[src/rtl/spi_frame_engine_pkg.sv]
// rtl/spi_frame_engine_pkg.sv - shared types and constants for the SPI frame engine
package spi_frame_pkg;

    typedef enum logic [2:0] {
        IDLE,
        CS_SETUP,
        SHIFT,
        CS_HOLD,
        DONE
    } frame_state_t;

    // Top two bits of the ADXL345 command byte; the engine never decodes them.
    localparam logic [1:0] SPI_WRITE_MODE = 2'b00;
    localparam logic [1:0] SPI_READ_MODE  = 2'b10;

    localparam int DEF_TX_WIDTH = 16;
    localparam int DEF_RX_WIDTH = 8;

    // Counter width able to hold 0..max(a,b,c)-1.
    function automatic int cnt_width(input int a, input int b, input int c);
        int m;
        m = a;
        if (b > m) m = b;
        if (c > m) m = c;
        return (m < 2) ? 1 : $clog2(m);
    endfunction

endpackage

[src/rtl/spi_frame_engine_if.sv]
// rtl/spi_frame_engine_if.sv - start/done command handshake between controller and frame engine
interface spi_frame_engine_if
    import spi_frame_pkg::*;
#(
    parameter int TX_WIDTH = DEF_TX_WIDTH,
    parameter int RX_WIDTH = DEF_RX_WIDTH
);
    logic                start;
    logic [TX_WIDTH-1:0] data_tx;
    logic                done;
    logic [RX_WIDTH-1:0] data_rx;

    modport master (output start, output data_tx, input done, input data_rx);
    modport slave  (input start, input data_tx, output done, output data_rx);
endinterface

[src/rtl/spi_frame_engine_sclk_gate.sv]
// rtl/spi_frame_engine_sclk_gate.sv - registered SCLK enable and OR-gating of spi_clk_out
module spi_sclk_gate (
    input  logic reset,
    input  logic spi_clk,
    input  logic spi_clk_out,
    input  logic sclk_set,
    input  logic sclk_clr,
    output logic sclk
);
    logic sclk_en;

    // Enable changes only just after a posedge spi_clk, where spi_clk_out is high, so SCLK never glitches.
    always_ff @(posedge spi_clk or negedge reset) begin
        if (!reset) begin
            sclk_en <= 1'b0;
        end else if (sclk_clr) begin
            sclk_en <= 1'b0;
        end else if (sclk_set) begin
            sclk_en <= 1'b1;
        end
    end

    assign sclk = spi_clk_out | ~sclk_en;
endmodule

[src/rtl/spi_frame_engine.sv]
// rtl/spi_frame_engine.sv - SPI mode-3 frame master for ADXL345; SPI_FRAME_ENGINE_ABORT_EN enables mid-frame abort
module spi_frame_engine
    import spi_frame_pkg::*;
#(
    parameter int TX_WIDTH        = DEF_TX_WIDTH,
    parameter int RX_WIDTH        = DEF_RX_WIDTH,
    parameter int CS_SETUP_CYCLES = 1,
    parameter int CS_HOLD_CYCLES  = 1
) (
    input  logic               reset,
    input  logic               spi_clk,
    input  logic               spi_clk_out,
    spi_frame_engine_if.slave  host,
    output logic               SPI_SDI,
    input  logic               SPI_SDO,
    output logic               SPI_CSN,
    output logic               SPI_CLK
);
    localparam int CNT_W = cnt_width(TX_WIDTH, CS_SETUP_CYCLES, CS_HOLD_CYCLES);
    localparam logic [CNT_W-1:0] SETUP_LAST = CNT_W'(CS_SETUP_CYCLES - 1);
    localparam logic [CNT_W-1:0] SHIFT_LAST = CNT_W'(TX_WIDTH - 1);
    localparam logic [CNT_W-1:0] HOLD_LAST  = CNT_W'(CS_HOLD_CYCLES - 1);

    frame_state_t        state;
    logic [CNT_W-1:0]    cnt;
    logic [TX_WIDTH-1:0] tx_sr;
    logic [RX_WIDTH-1:0] rx_sr;
    logic [RX_WIDTH-1:0] rx_next;
    logic                abort;
    logic                sclk_set;
    logic                sclk_clr;

    // Only the trailing RX_WIDTH bits of the frame are kept.
    assign rx_next = RX_WIDTH'({rx_sr, SPI_SDO});

`ifdef SPI_FRAME_ENGINE_ABORT_EN
    assign abort = !host.start && (state inside {CS_SETUP, SHIFT, CS_HOLD});
`else
    assign abort = 1'b0;
`endif

    assign sclk_set = (state == CS_SETUP) && (cnt == SETUP_LAST);
    assign sclk_clr = ((state == SHIFT) && (cnt == SHIFT_LAST)) || abort;

    spi_sclk_gate u_sclk_gate (
        .reset       (reset),
        .spi_clk     (spi_clk),
        .spi_clk_out (spi_clk_out),
        .sclk_set    (sclk_set),
        .sclk_clr    (sclk_clr),
        .sclk        (SPI_CLK)
    );

    // Frame sequencer: chip select, bit shifting and the start/done handshake.
    always_ff @(posedge spi_clk or negedge reset) begin
        if (!reset) begin
            state        <= IDLE;
            cnt          <= '0;
            tx_sr        <= '0;
            rx_sr        <= '0;
            host.done    <= 1'b0;
            host.data_rx <= '0;
            SPI_CSN      <= 1'b1;
            SPI_SDI      <= 1'b1;
        end else if (abort) begin
            state   <= IDLE;
            cnt     <= '0;
            SPI_CSN <= 1'b1;
            SPI_SDI <= 1'b1;
        end else begin
            case (state)
                IDLE: begin
                    if (host.start) begin
                        tx_sr   <= host.data_tx;
                        SPI_SDI <= host.data_tx[TX_WIDTH-1];
                        SPI_CSN <= 1'b0;
                        cnt     <= '0;
                        state   <= CS_SETUP;
                    end
                end
                CS_SETUP: begin
                    if (cnt == SETUP_LAST) begin
                        cnt   <= '0;
                        state <= SHIFT;
                    end else begin
                        cnt <= cnt + 1'b1;
                    end
                end
                SHIFT: begin
                    rx_sr   <= rx_next;
                    tx_sr   <= tx_sr << 1;
                    SPI_SDI <= tx_sr[TX_WIDTH-2];
                    if (cnt == SHIFT_LAST) begin
                        host.data_rx <= rx_next;
                        cnt          <= '0;
                        state        <= CS_HOLD;
                    end else begin
                        cnt <= cnt + 1'b1;
                    end
                end
                CS_HOLD: begin
                    if (cnt == HOLD_LAST) begin
                        SPI_CSN   <= 1'b1;
                        SPI_SDI   <= 1'b1;
                        host.done <= 1'b1;
                        cnt       <= '0;
                        state     <= DONE;
                    end else begin
                        cnt <= cnt + 1'b1;
                    end
                end
                DONE: begin
                    // Returning to IDLE first guarantees a held start cannot retrigger.
                    if (!host.start) begin
                        host.done <= 1'b0;
                        state     <= IDLE;
                    end
                end
                default: state <= IDLE;
            endcase
        end
    end
endmodule

[src/flat_wrapper.sv]
// flat-port wrapper written by rule: the top's interface ports become plain ports
module spi_frame_engine_flat import spi_frame_pkg::*;
#(
    parameter int TX_WIDTH        = DEF_TX_WIDTH,
    parameter int RX_WIDTH        = DEF_RX_WIDTH,
    parameter int CS_SETUP_CYCLES = 1,
    parameter int CS_HOLD_CYCLES  = 1
)
  (reset, spi_clk, spi_clk_out, SPI_SDI, SPI_SDO, SPI_CSN, SPI_CLK, host_start, host_data_tx, host_done, host_data_rx);
  spi_frame_engine_if #(.TX_WIDTH(TX_WIDTH), .RX_WIDTH(RX_WIDTH)) host_i ();
  input  logic reset;
  input  logic spi_clk;
  input  logic spi_clk_out;
  output logic SPI_SDI;
  input  logic SPI_SDO;
  output logic SPI_CSN;
  output logic SPI_CLK;
  input wire logic [$bits(host_i.start)-1:0] host_start;
  input wire logic [$bits(host_i.data_tx)-1:0] host_data_tx;
  output wire logic [$bits(host_i.done)-1:0] host_done;
  output wire logic [$bits(host_i.data_rx)-1:0] host_data_rx;
  assign host_i.start = host_start;
  assign host_i.data_tx = host_data_tx;
  assign host_done = host_i.done;
  assign host_data_rx = host_i.data_rx;
  spi_frame_engine #(.TX_WIDTH(TX_WIDTH), .RX_WIDTH(RX_WIDTH), .CS_SETUP_CYCLES(CS_SETUP_CYCLES), .CS_HOLD_CYCLES(CS_HOLD_CYCLES)) u_core (.reset(reset), .spi_clk(spi_clk), .spi_clk_out(spi_clk_out), .host(host_i), .SPI_SDI(SPI_SDI), .SPI_SDO(SPI_SDO), .SPI_CSN(SPI_CSN), .SPI_CLK(SPI_CLK));
endmodule
[config.mk]
export PLATFORM = ihp-sg13g2
export DESIGN_NAME = spi_frame_engine_flat
export DESIGN_NICKNAME = d
export VERILOG_FILES = /design/src/rtl/spi_frame_engine_pkg.sv /design/src/rtl/spi_frame_engine_if.sv /design/src/rtl/spi_frame_engine_sclk_gate.sv /design/src/rtl/spi_frame_engine.sv /design/src/flat_wrapper.sv
export SDC_FILE = /design/constraint.sdc
export NUM_CORES = 1
export LEC_CHECK = 0
export ABC_AREA = 1
export BUFFER_PORTS_ARGS = -buffer_cell sg13g2_buf_2
export CORE_MARGIN = 24
export CORE_UTILIZATION = 55
export DETAILED_ROUTE_END_ITERATION = 16
export GPL_TIMING_DRIVEN = 0
export PLACE_DENSITY_LB_ADDON = 0.15
export SLEW_MARGIN = 25
export SYNTH_ARGS = -nofsm -noshare
export SYNTH_HDL_FRONTEND = slang
export SYNTH_SLANG_ARGS = --single-unit
[constraint.sdc]
create_clock -name spi_clk -period 1.05 [get_ports spi_clk]
set_input_delay 0.0525 -clock spi_clk [delete_from_list [all_inputs] [get_ports spi_clk]]
set_output_delay 0.0525 -clock spi_clk [all_outputs]
set_load 0.05 [all_outputs]
# Word level (Yosys, flattened, before mapping)
# Index checks and enable logic that the tools add are counted.
word_totals:
  regBits: 41
  out_inout_bits: 12
  wordCells: 61
op_classes:
  muxes: 21
  n_reduce_logical: 18
  eq_ne: 10
  bitwise: 2
  n_addsub: 1
ops:
  columns: ["cell", "count"]
  rows:
  - ["15-bit case mux with 2 select lines", 1]
  - ["15-bit 2-to-1 mux", 1]
  - ["3-bit 2-to-1 mux", 5]
  - ["3-bit case mux with 5 select lines", 1]
  - ["4-bit 2-to-1 mux", 3]
  - ["4-bit case mux with 3 select lines", 1]
  - ["3-bit AND reduction", 3]
  - ["2-bit inequality test, second input constant", 4]
  - ["2-bit nonzero test", 4]
  - ["3-bit by 2-bit == test with 1-bit output, second input constant", 2]
  - ["1-bit 2-to-1 mux", 6]
  - ["2-bit AND reduction", 3]
  - ["3-bit nonzero test", 2]
  - ["5-bit AND reduction", 1]
  - ["4-bit by 1-bit adder with 4-bit output, second input constant", 1]
  - ["4-bit == test, second input constant", 1]
  - ["4-bit zero test", 1]
  - ["1-bit case mux with 2 select lines", 2]
  - ["3-bit by 1-bit == test with 1-bit output, second input constant", 1]
  - ["3-bit == test, second input constant", 1]
  - ["3-bit zero test", 1]
  - ["1-bit case mux with 3 select lines", 1]
  - ["1-bit logical AND", 2]
  - ["2-bit by 1-bit inequality test with 1-bit output, second input constant", 1]
  - ["other kinds (3)", 3]

# Longest topological paths before layout
# Gate-level depths: netlist of the first run.
logic_depth:
  depth_word: 4
  ltp_mapped: 9

# Hierarchy
# From an unflattened synthesis of the first run, not the netlist that was laid out.
unflattened:
  cells_unflattened: 226
  hier_area_um2: 3597.9
modules_own_cells:
  columns: ["mod", "cells_each", "area_per_inst_um2", "seq_area_each_um2", "n_inst"]
  rows:
  - ["spi_frame_engine", 221, 3509.0, 1959.6, 1]
  - ["spi_sclk_gate", 5, 88.9, 49.0, 1]

# Worst setup path before layout of the first run
# OpenSTA, ideal clock, no wires.
synth_timing:
  kind: "register -> register"
  startpoint: "register u_core.state[0]"
  endpoint: "register u_core.host.data_rx[4] (netlist name)"
  t_arrival_ns: 0.770
  path_slack_ns: 0.159
  path_stages_with_launch: 9
  setup_ns: 0.122
  path_buffers: 2
  required_time_ns: 0.928
  path_cell_list: "dfrbpq_1 nor2_2 nand2_2 buf_4 inv_4 nand2_2 buf_4 nand2_1 o21ai_1"
synth_between:
  elab_chain_cells: 2
synth_lines:
  columns: ["element", "line_no", "source"]
  rows:
  - ["start, declared", "spi_frame_engine.sv:24", "frame_state_t state;"]
  - ["start signal, assigned", "spi_frame_engine.sv:57", "state <= IDLE;"]
  - ["start signal, assigned", "spi_frame_engine.sv:66", "state <= IDLE;"]
  - ["start signal, assigned", "spi_frame_engine.sv:78", "state <= CS_SETUP;"]
  - ["3-bit by 2-bit == test with 1-bit output", "spi_frame_engine.sv:71", "case (state)"]
  - ["2-bit AND reduction (no source line)", null, null]
# Every way passes these cells.
# A chain may end at the register's enable or synchronous reset.

# Worst setup path in the final report of the first run
layout_timing:
  startpoint: "register u_core.state[0]"
  endpoint: "register u_core.host.data_rx[4] (netlist name)"
layout_between:
  elab_chain_cells: 2
layout_lines:
  columns: ["element", "line_no"]
  rows:
  - ["3-bit by 2-bit == test with 1-bit output", "spi_frame_engine.sv:71"]
  - ["2-bit AND reduction (no source line)", null]
# Every way passes these cells.

==> results of run 1 <==
## final cells by class
type / count / area, sq um
clock inverters: 7 / 38.1
plain buffers: 9 / 209
multi-input cells: 145 / 1270
repair buffers: 66 / 731
fillers: 273 / 1500
clock buffers: 9 / 131
inverters: 22 / 129
flip-flops and latches: 41 / 2010
## worst paths after layout
check | end | cells past startpoint | start
max | u_core.host.data_rx[4] | 9 | u_core.state[0]
min | u_core.host.data_rx[0] | 3 | SPI_SDO
max reg2reg | u_core.host.data_rx[4] | 9 | u_core.state[0]
min reg2reg | u_core.host.data_rx[6] | 2 | u_core.host.data_rx[6]
max in group asynchronous | u_core.rx_sr[1] | 4 | reset
min in group asynchronous | u_core.state[2] | 2 | reset
## sequential cells by signal (all words and copies together) (netlist names)
| register | cells |
|---|---|
| u_core.tx_sr | 15 |
| u_core.host.data_rx | 8 |
| u_core.rx_sr | 7 |
| u_core.cnt | 4 |
| u_core.state | 3 |
| u_core.SPI_CSN | 1 |
| u_core.SPI_SDI | 1 |
| u_core.host.done | 1 |
| u_core.u_sclk_gate.sclk_en | 1 |
## what timing repair did
item                                   4_1_cts  5_1_grt
setup endpoints to repair                   20       28
hold buffers                                 1        0
pin swaps                                    1       10
resized for setup                           15       28
setup buffers                               14        7
endpoints found under the hold margin        1        0
## kinds of logic (layout without fill, tap and decap cells)
group	Yosys count	count (layout)	share of synthesized area
AOI/OAI and AO/OA	51	51	0.134
buffers and inverters	31	113	0.0727
DFF	41	41	0.571
muxes	2	2	0.0103
and+or+nand+nor	92	92	0.212
## report_power, final
group | total (W) | internal [W] | switching [W]
Clock | 0.000708 | 0.000335 | 0.000373
Combinational | 0.00215 | 0.00105 | 0.00110
Sequential | 0.00312 | 0.00292 | 0.000203
Total | 0.00598 | 0.00431 | 0.00167
## cell usage in the layout, fill, tap and decap left out, types with 3 or more instances in the layout
| master | Yosys | layout |
|---|---|---|
| o21ai_1 | 46 | 46 |
| nor2_1 | 9 | 9 |
| dfrbpq_1 | 41 | 38 |
| buf_1 | 1 | 22 |
| dfrbpq_2 | 0 | 3 |
| nor3_1 | 3 | 3 |
| a21oi_1 | 3 | 3 |
| nand3_1 | 4 | 4 |
| nand2b_1 | 14 | 14 |
| buf_8 | 2 | 9 |
| buf_16 | 0 | 4 |
| buf_4 | 4 | 12 |
| nand2_1 | 50 | 48 |
| buf_2 | 2 | 36 |
| inv_1 | 21 | 26 |
| nand2_2 | 4 | 6 |
## cells in the mapped netlist (all sizes together)
library cell	instances	area [sq um]
mux2	2	36.3
a21o	2	25.4
inv	22	125
o21ai	46	417
a21oi	3	27.2
buf	9	131
nor2b	4	36.3
nand3	4	36.3
nor3	4	43.5
nand4	1	10.9
dfrbpq	41	2010
nor2	11	87.1
nand2	54	406
nand2b	14	127
## per-stage QoR
step | util | power (W) | TNS (ps)
2_1_floorplan | - | 0.00430 | 0
3_3_place_gp | 0.632 | 0.00464 | 0
3_5_place_dp | 0.650 | 0.00474 | -4130
4_1_cts | 0.706 | 0.00564 | 0
5_1_grt | 0.750 | 0.00632 | -350
6_report | 0.750 | 0.00598 | 0
## metal layers
| layer | GRT usage | vias to the layer above | wire [microns] |
|---|---|---|---|
| Metal1 | - | 891 | - |
| Metal2 | 0.138 | 737 | 3540 |
| Metal3 | 0.0889 | 46 | 2750 |
| Metal4 | 0.00259 | 0 | 234 |
| Metal5 | 0 | - | 0 |
## tightest hold or removal path, delay by kind of cell
kind,cells,cell delay [ps]
AOI/OAI and AO/OA,1,60
buffers and inverters,2,100
==> flow_summary.toml, run 1 <==
[sta]
skew_ps = 4.84
slew_violations = 0
worst_pin_slew_ps = 255
layout_setup_ws_ps = 20.7
rsz0062_at_grt = "yes"
fmaxAchievable_mhz = 972
drv_fanout = 0
hold_violations = 0
max_slew_margin = 0.898
hold_ws_ps = 18.9
setup_viol = 0
fin_crit_sh = 0.980
min_period_ps = 1030

[grt]
grt_pass1_wl_microns = 10100
grt_max_degree = 9
grt_pass1_vias = 1730
antenna_found_initial = 0
overflow = 0
grt_usage = 0.0559

[synthesis]
synth_cell_types = 21
syn-cell-area_sq_um = 3520
synthesis.nets = 238
syn_area_per_cell_sq_um = 16.2
ys_seq_area_frac = 0.571
yosys_register_bits = 41
yosys_warnings = 1
synthCells = 217

[drt]
wl_per_cell_microns = 21.8
first_pass_iters = 4
drt_iter0_markers = 59
ant_nets = 0
drc = 0
finalWirelength_microns = 6520
vias_per_cell = 5.60
vias = 1674

[setup_path]
critPathKind = "reg -> reg"
cp_slowest_cell = "dfrbpq_2"
cpPeakStageDelay_ps = 190
worstPathMaxFanout = 8
worst-path-buf-inv = 5
path_cells = "nor2_2, buf_2, nand2_2, buf_8, inv_4, nand2_2, buf_8, buf_16, o21ai_1"
cpLargestDelayFamily = "buffers and inverters"
reg2reg_slack_ps = 20
cp.required_ps = 1150
cp-end-kind = "flip-flop"
cp.arrival_ps = 1130
start_kind = "flip-flop"

[place]
gp_congestion = 0.471
io_buffers = 32
place_hpwl_microns = 4550
dpl-instance-area_sq_um = 3920
pre_cts_slack_ps = -354
dpl.cell_count = 264

[finish]
stdcell_count = 299
layout-drive-gt1-share = 0.261
antennaDiodeCount = 0
nets = 315
syn_to_final_growth_pct = 28.5
design_area_sq_um = 4520

[floorplan]
die_h_microns = 128
start_util = 0.584
top_level_ports = 33
row_count = 20
tap_cells = 0
die_width_microns = 128
core_sq_um = 6020
die_area_sq_um = 16400

[clock_tree]
cts_tree = "done"
clk_pin_slew_worst_paths_ps = 50
clockRootBuffer = "buf_4"
clockBufferDepth = 2
clock_latency_ps = 230
htreeDepth = 3
clock_sinks = 41
cts-buffers-inserted = 9

[worst_hold_path]
hold_class = "in -> reg"

[status]
status = "finished clean"

[power]
leakagePower_nw = 128
p_per_area_nw_per_um2 = 1320
peakVddDrop_mv = 8.92

[job]
maxCapViolCount = 0
No activity file was read; power rests on OpenSTA's default activity.
==> inputs of run 2 (changes only) <==
--- a/config.mk
+++ b/config.mk
@@ -7,11 +7,11 @@
 export LEC_CHECK = 0
 export ABC_AREA = 1
 export BUFFER_PORTS_ARGS = -buffer_cell sg13g2_buf_2
+export CAP_MARGIN = 20
 export CORE_MARGIN = 24
 export CORE_UTILIZATION = 55
 export DETAILED_ROUTE_END_ITERATION = 16
-export GPL_TIMING_DRIVEN = 0
-export PLACE_DENSITY_LB_ADDON = 0.15
+export PLACE_DENSITY = 0.78
 export SLEW_MARGIN = 25
 export SYNTH_ARGS = -nofsm -noshare
 export SYNTH_HDL_FRONTEND = slang
==> run 2 against run 1 <==
Critical path depth shrank 2. Cell area down 7.7%. Routed wire length is 12% lower. Sequential cell count unchanged. Maximum frequency up 1.4%. First-iteration DRC count shrank 5.1%. Die area unchanged. Sequential share of layout area up 3.6 points. Worst hold slack better by 5.4 ps. Critical path type unchanged. Largest power group unchanged.
==> flow_summary.toml, run 2 (synthesized netlist as in run 1, its figures left out) <==
[finish]
largest_register_ff_count = 15
syn_to_final_growth_pct = 18.6
largestRegisters = "u_core.tx_sr x15, u_core.host.data_rx x8, u_core.rx_sr x7"
regMostFlops = "u_core.tx_sr"
nets = 306
final_cell_mix = "nand2_1 (49), o21ai_1 (46), dfrbpq_1 (41), buf_2 (38), inv_1 (28)"
stdcell_count = 290
design_area_sq_um = 4170
fill_cells = 308
antennaDiodeCount = 0
final_core_util = 0.693
layout-drive-gt1-share = 0.217
mostFrequentLayoutCell = "nand2_1"

[floorplan]
row_count = 20
tap_cells = 0
top_level_ports = 33
die_width_microns = 128
core_sq_um = 6020
die_h_microns = 128
die_area_sq_um = 16400
start_util = 0.584

[sta]
drv_fanout = 0
skew_ps = 4.96
setup_viol = 0
max_slew_margin = 0.913
fmaxAchievable_mhz = 985
min_period_ps = 1010
layout_setup_ws_ps = 35.1
fin_crit_sh = 0.967
worst_pin_slew_ps = 218
hold_violations = 0
slew_violations = 0

[setup_path]
timing.rr.end = "u_core.host.data_rx[5]"
worstPathMaxFanout = 8
cpPeakStageDelay_ps = 210
worst-path-buf-inv = 3
critPathKind = "reg -> reg"
cp-endpoint = "u_core.host.data_rx[5]"
reg2reg_slack_ps = 40
cp.arrival_ps = 1110
reg2reg_from = "u_core.state[2]"
crit_start = "u_core.state[2]"
cp.required_ps = 1140
start_kind = "flip-flop"
cp-end-kind = "flip-flop"
worstRegToRegCells = 7
cpLargestDelayFamily = "simple AND/OR/NAND/NOR gates"
crit_top_cell = "nand2_2"
crit_cells = 7
cp_slowest_cell = "dfrbpq_1"
path_cells = "nor2_2, nand2_2, buf_1, inv_4, nand2_2, buf_4, o21ai_1"

[drt]
wl_metal3_microns = 2390
ant_nets = 0
drt_iter0_markers = 56
wl_metal2_microns = 3280
first_pass_iters = 4
wl_per_cell_microns = 19.9
vias = 1558
finalWirelength_microns = 5760
drc = 0
dr_wl_metal4_microns = 87
vias_per_cell = 5.37
top_layer_used = "Metal4"

[grt]
grt_pass1_wl_microns = 8960
grt_pass1_vias = 1565
antenna_found_initial = 0
grt_max_degree = 9
overflow = 0
grt_usage = 0.0497

[status]
status = "finished clean"

[clock_tree]
htreeDepth = 3
clock_latency_ps = 230
cts-buffers-inserted = 9
clockBufferDepth = 2
clockRootBuffer = "buf_4"
clk_pin_slew_worst_paths_ps = 40
clock_sinks = 41
cts_tree = "done"

[job]
maxCapViolCount = 0

[place]
gp_congestion = 0.467
dpl.cell_count = 266
dpl-instance-area_sq_um = 3890
io_buffers = 32
pre_cts_slack_ps = 42.7
place_hpwl_microns = 4420

[worst_hold_path]
hold_class = "in -> reg"

[power]
peakVddDrop_mv = 16.9
p_per_area_nw_per_um2 = 1300
leakagePower_nw = 138
==> run 2: final cells by class <==
class	count	area (sq um)	share of cell area
multi-input combinational	145	1270	0.304
clock buffer	9	131	0.0313
sequential	41	2010	0.481
timing repair buffer	66	602	0.144
inverter	22	125	0.0300
clock inverter	7	38.1	0.00913
==> run 2: per-stage QoR <==
stage	TNS, ps	hold WS (ps)	total power (W)
finish	0	24.3	0.00544
CTS	0	9.48	0.00531
global route	-138	12.8	0.00577
global placement	0	243	0.00458
detailed placement	0	240	0.00462
floorplan	0	150	0.00430
==> run 2: where the power goes <==
group,switching [W],internal [W]
logic,0.000968,0.000666
clock network,0.000353,0.000334
registers,0.000204,0.00291
total,0.00152,0.00392
==> run 2: tightest hold or removal path, cell delays in order <==
cell and delay [ps]:
buf_2 60, inv_1 50, o21ai_1 60
==> run 2: worst min-delay path by stage <==
stage,startpoint,endpoint,slack [ps],cells after the start
6_report,SPI_SDO,u_core.rx_sr[0],20,3
5_1_grt,SPI_SDO,u_core.rx_sr[0],10,3
4_1_cts,SPI_SDO,u_core.rx_sr[0],9,3
3_5_place_dp,host_data_tx[0],u_core.tx_sr[0],240,3
3_3_place_gp,host_data_tx[0],u_core.tx_sr[0],240,3
2_1_floorplan,reset,u_core.SPI_CSN,150,0
==> run 2: routing by layer <==
metal | global-route usage | vias to the layer above
Metal1 | - | 872
Metal2 | 0.125 | 664
Metal3 | 0.0792 | 22
Metal4 | 0 | 0
Metal5 | 0 | -
==> run 2: timing repair <==
action                     4_1_cts  5_1_grt
resized for setup                0       11
hold endpoints to repair         1        0
setup buffers                    0        7
setup endpoints to repair        0       25
hold buffers                     1        0
==> inputs of run 3 (changes only) <==
--- a/config.mk
+++ b/config.mk
@@ -8,11 +8,10 @@
 export ABC_AREA = 1
 export BUFFER_PORTS_ARGS = -buffer_cell sg13g2_buf_2
 export CAP_MARGIN = 20
-export CORE_MARGIN = 24
+export CORE_MARGIN = 22
 export CORE_UTILIZATION = 55
 export DETAILED_ROUTE_END_ITERATION = 16
 export PLACE_DENSITY = 0.78
-export SLEW_MARGIN = 25
 export SYNTH_ARGS = -nofsm -noshare
 export SYNTH_HDL_FRONTEND = slang
 export SYNTH_SLANG_ARGS = --single-unit
==> constraint.sdc (replaced) <==
create_clock -name spi_clk -period 1.05 [get_ports spi_clk]
set_input_delay 0.0525 -clock spi_clk [delete_from_list [all_inputs] [get_ports spi_clk]]
set_output_delay 0.0525 -clock spi_clk [all_outputs]
set_load 0.1 [all_outputs]
==> run 3 against run 2 <==
Clock power grew 1%. Sequential cell count is the same. Global-route usage grew 0.38 points. Critical endpoint is now u_core.tx_sr[1]. Clock skew grew 1.1 ps.
==> flow_summary.toml, run 3 (synthesized netlist as in run 1, its figures left out) <==
[status]
status = "finished clean"

[place]
dpl.cell_count = 259
io_buffers = 32
gp_congestion = 0.495
dpl-instance-area_sq_um = 3860
place_hpwl_microns = 4430

[worst_hold_path]
min_path_cells = 3
holdCritStartpoint = "SPI_SDO"
hold_end = "u_core.host.data_rx[0]"
hold_class = "in -> reg"

[sta]
rsz0062_at_grt = "no"
setup_viol = 0
max_slew_margin = 0.898
hold_ws_ps = 25.1
worst_pin_slew_ps = 256
min_period_ps = 965
fmaxAchievable_mhz = 1040
slew_violations = 0
hold_violations = 0
skew_ps = 6.09
fin_crit_sh = 0.919
drv_fanout = 0

[clock_tree]
cts-buffers-inserted = 9
clock_latency_ps = 220
htreeDepth = 3
cts_tree = "done"
clk_pin_slew_worst_paths_ps = 40
clockRootBuffer = "buf_4"
clockBufferDepth = 2
clock_sinks = 41

[setup_path]
start_kind = "flip-flop"
reg2reg_slack_ps = 90
critPathKind = "reg -> reg"
cp-end-kind = "flip-flop"
worstPathMaxFanout = 8
path_cells = "nor2_2, nand2_2, nor2_2, inv_1, nand2_2, buf_2, nand2_1, o21ai_1"
cpPeakStageDelay_ps = 210
timing.rr.end = "u_core.tx_sr[1]"
reg2reg_from = "u_core.state[0]"
cp_slowest_cell = "dfrbpq_2"
cp.arrival_ps = 1060
worstRegToRegCells = 8
cp.required_ps = 1140

[finish]
multi_input_area_sq_um = 1260
layout-drive-gt1-share = 0.222
syn_to_final_growth_pct = 15.9
design_area_sq_um = 4080
final_core_util = 0.677
regMostFlops = "u_core.tx_sr"
mostFrequentLayoutCell = "nand2_1"
antennaDiodeCount = 0
largestRegisters = "u_core.tx_sr x15, u_core.host.data_rx x8, u_core.rx_sr x7"
fill_cells = 302
largest_register_ff_count = 15
regArea_sq_um = 2010
stdcell_count = 279
nets = 295
final_cell_mix = "nand2_1 (49), o21ai_1 (46), dfrbpq_1 (39), buf_2 (36), inv_1 (28)"

[drt]
top_layer_used = "Metal4"
vias = 1514
drc = 0
wl_metal3_microns = 2290
dr_wl_metal4_microns = 137
first_pass_iters = 4
wl_metal2_microns = 3180
drt_iter0_markers = 83
vias_per_cell = 5.43
ant_nets = 0
wl_per_cell_microns = 20.1
finalWirelength_microns = 5600

[power]
peakVddDrop_mv = 14.8
leakagePower_nw = 145
p_switching_w = 0.00161
p_per_area_nw_per_um2 = 1340
power_frac_seq = 0.575
switching_share = 0.295
total_power_w = 0.00545
p_comb_frac = 0.297
p_int_w = 0.00384
p_clk_frac = 0.128

[floorplan]
die_h_microns = 124
top_level_ports = 33
row_count = 20
core_sq_um = 6020
start_util = 0.584
die_area_sq_um = 15400
tap_cells = 0
die_width_microns = 124

[grt]
grt_pass1_vias = 1578
grt_pass1_wl_microns = 9290
antenna_found_initial = 0
overflow = 0
grt_max_degree = 9
grt_usage = 0.0535

[job]
maxCapViolCount = 0
run 3: changes by cell type in the layout (fill, tap and decap cells not counted), sizes merged:
cell | before | now
buf | 74 | 63
run 3: worst max path at each step:
stage / start / to / slack, ps / cells past startpoint
3_3_place_gp: u_core.state[0] / u_core.tx_sr[1] / 80 / 8
3_5_place_dp: u_core.state[0] / u_core.tx_sr[1] / -5 / 8
2_1_floorplan: u_core.state[0] / u_core.host.data_rx[4] / 150 / 8
4_1_cts: u_core.state[0] / u_core.tx_sr[10] / 20 / 8
6_report: u_core.state[0] / u_core.tx_sr[1] / 90 / 8
5_1_grt: u_core.state[0] / u_core.tx_sr[10] / 2 / 8
run 3: layout make-up:
| class | count | area share |
|---|---|---|
| multi-input combinational | 145 | 0.309 |
| clock buffer | 9 | 0.0320 |
| clock inverter | 7 | 0.00935 |
| timing repair buffer | 55 | 0.125 |
| inverter | 22 | 0.0307 |
| sequential | 41 | 0.494 |
run 3: power by group through the flow:
| stage | Clock, W | Sequential (W) | Combinational (W) |
|---|---|---|---|
| 5_1_grt | 0.000774 | 0.00317 | 0.00181 |
| 3_5_place_dp | 0 | 0.00316 | 0.00156 |
| 6_report | 0.000698 | 0.00313 | 0.00162 |
| 4_1_cts | 0.000711 | 0.00313 | 0.00158 |
| 3_3_place_gp | 0 | 0.00314 | 0.00151 |
| 2_1_floorplan | 0 | 0.00315 | 0.00126 |
run 3: worst max-delay path, delay by kind of cell, from the launching register on:
family / cells / cell delay [ps]
compound gates: 1 / 50
buf+inv: 2 / 190
flops: 1 / 210
simple gates: 5 / 390
run 3: what timing repair did:
| action | in CTS | in global routing |
|---|---|---|
| gates resized for setup | 1 | 5 |
| setup endpoints to repair | 2 | 23 |
| pin swaps | 0 | 3 |
| hold buffers | 1 | 0 |
| endpoints found under the hold margin | 1 | 0 |
| setup buffers | 0 | 3 |
run 3: metal layers:
metal   global-route usage  up-vias
Metal1                   -      847
Metal2               0.140      642
Metal3              0.0813       25
Metal4                   0        0
Metal5                   0        -
run 3: stage by stage:
step	setup slack [ps]	TNS, ps
finish	85.0	0
global route	1.73	0
CTS	23.2	0
detailed placement	-5.48	-5.48
global placement	79.7	0
floorplan	152	0
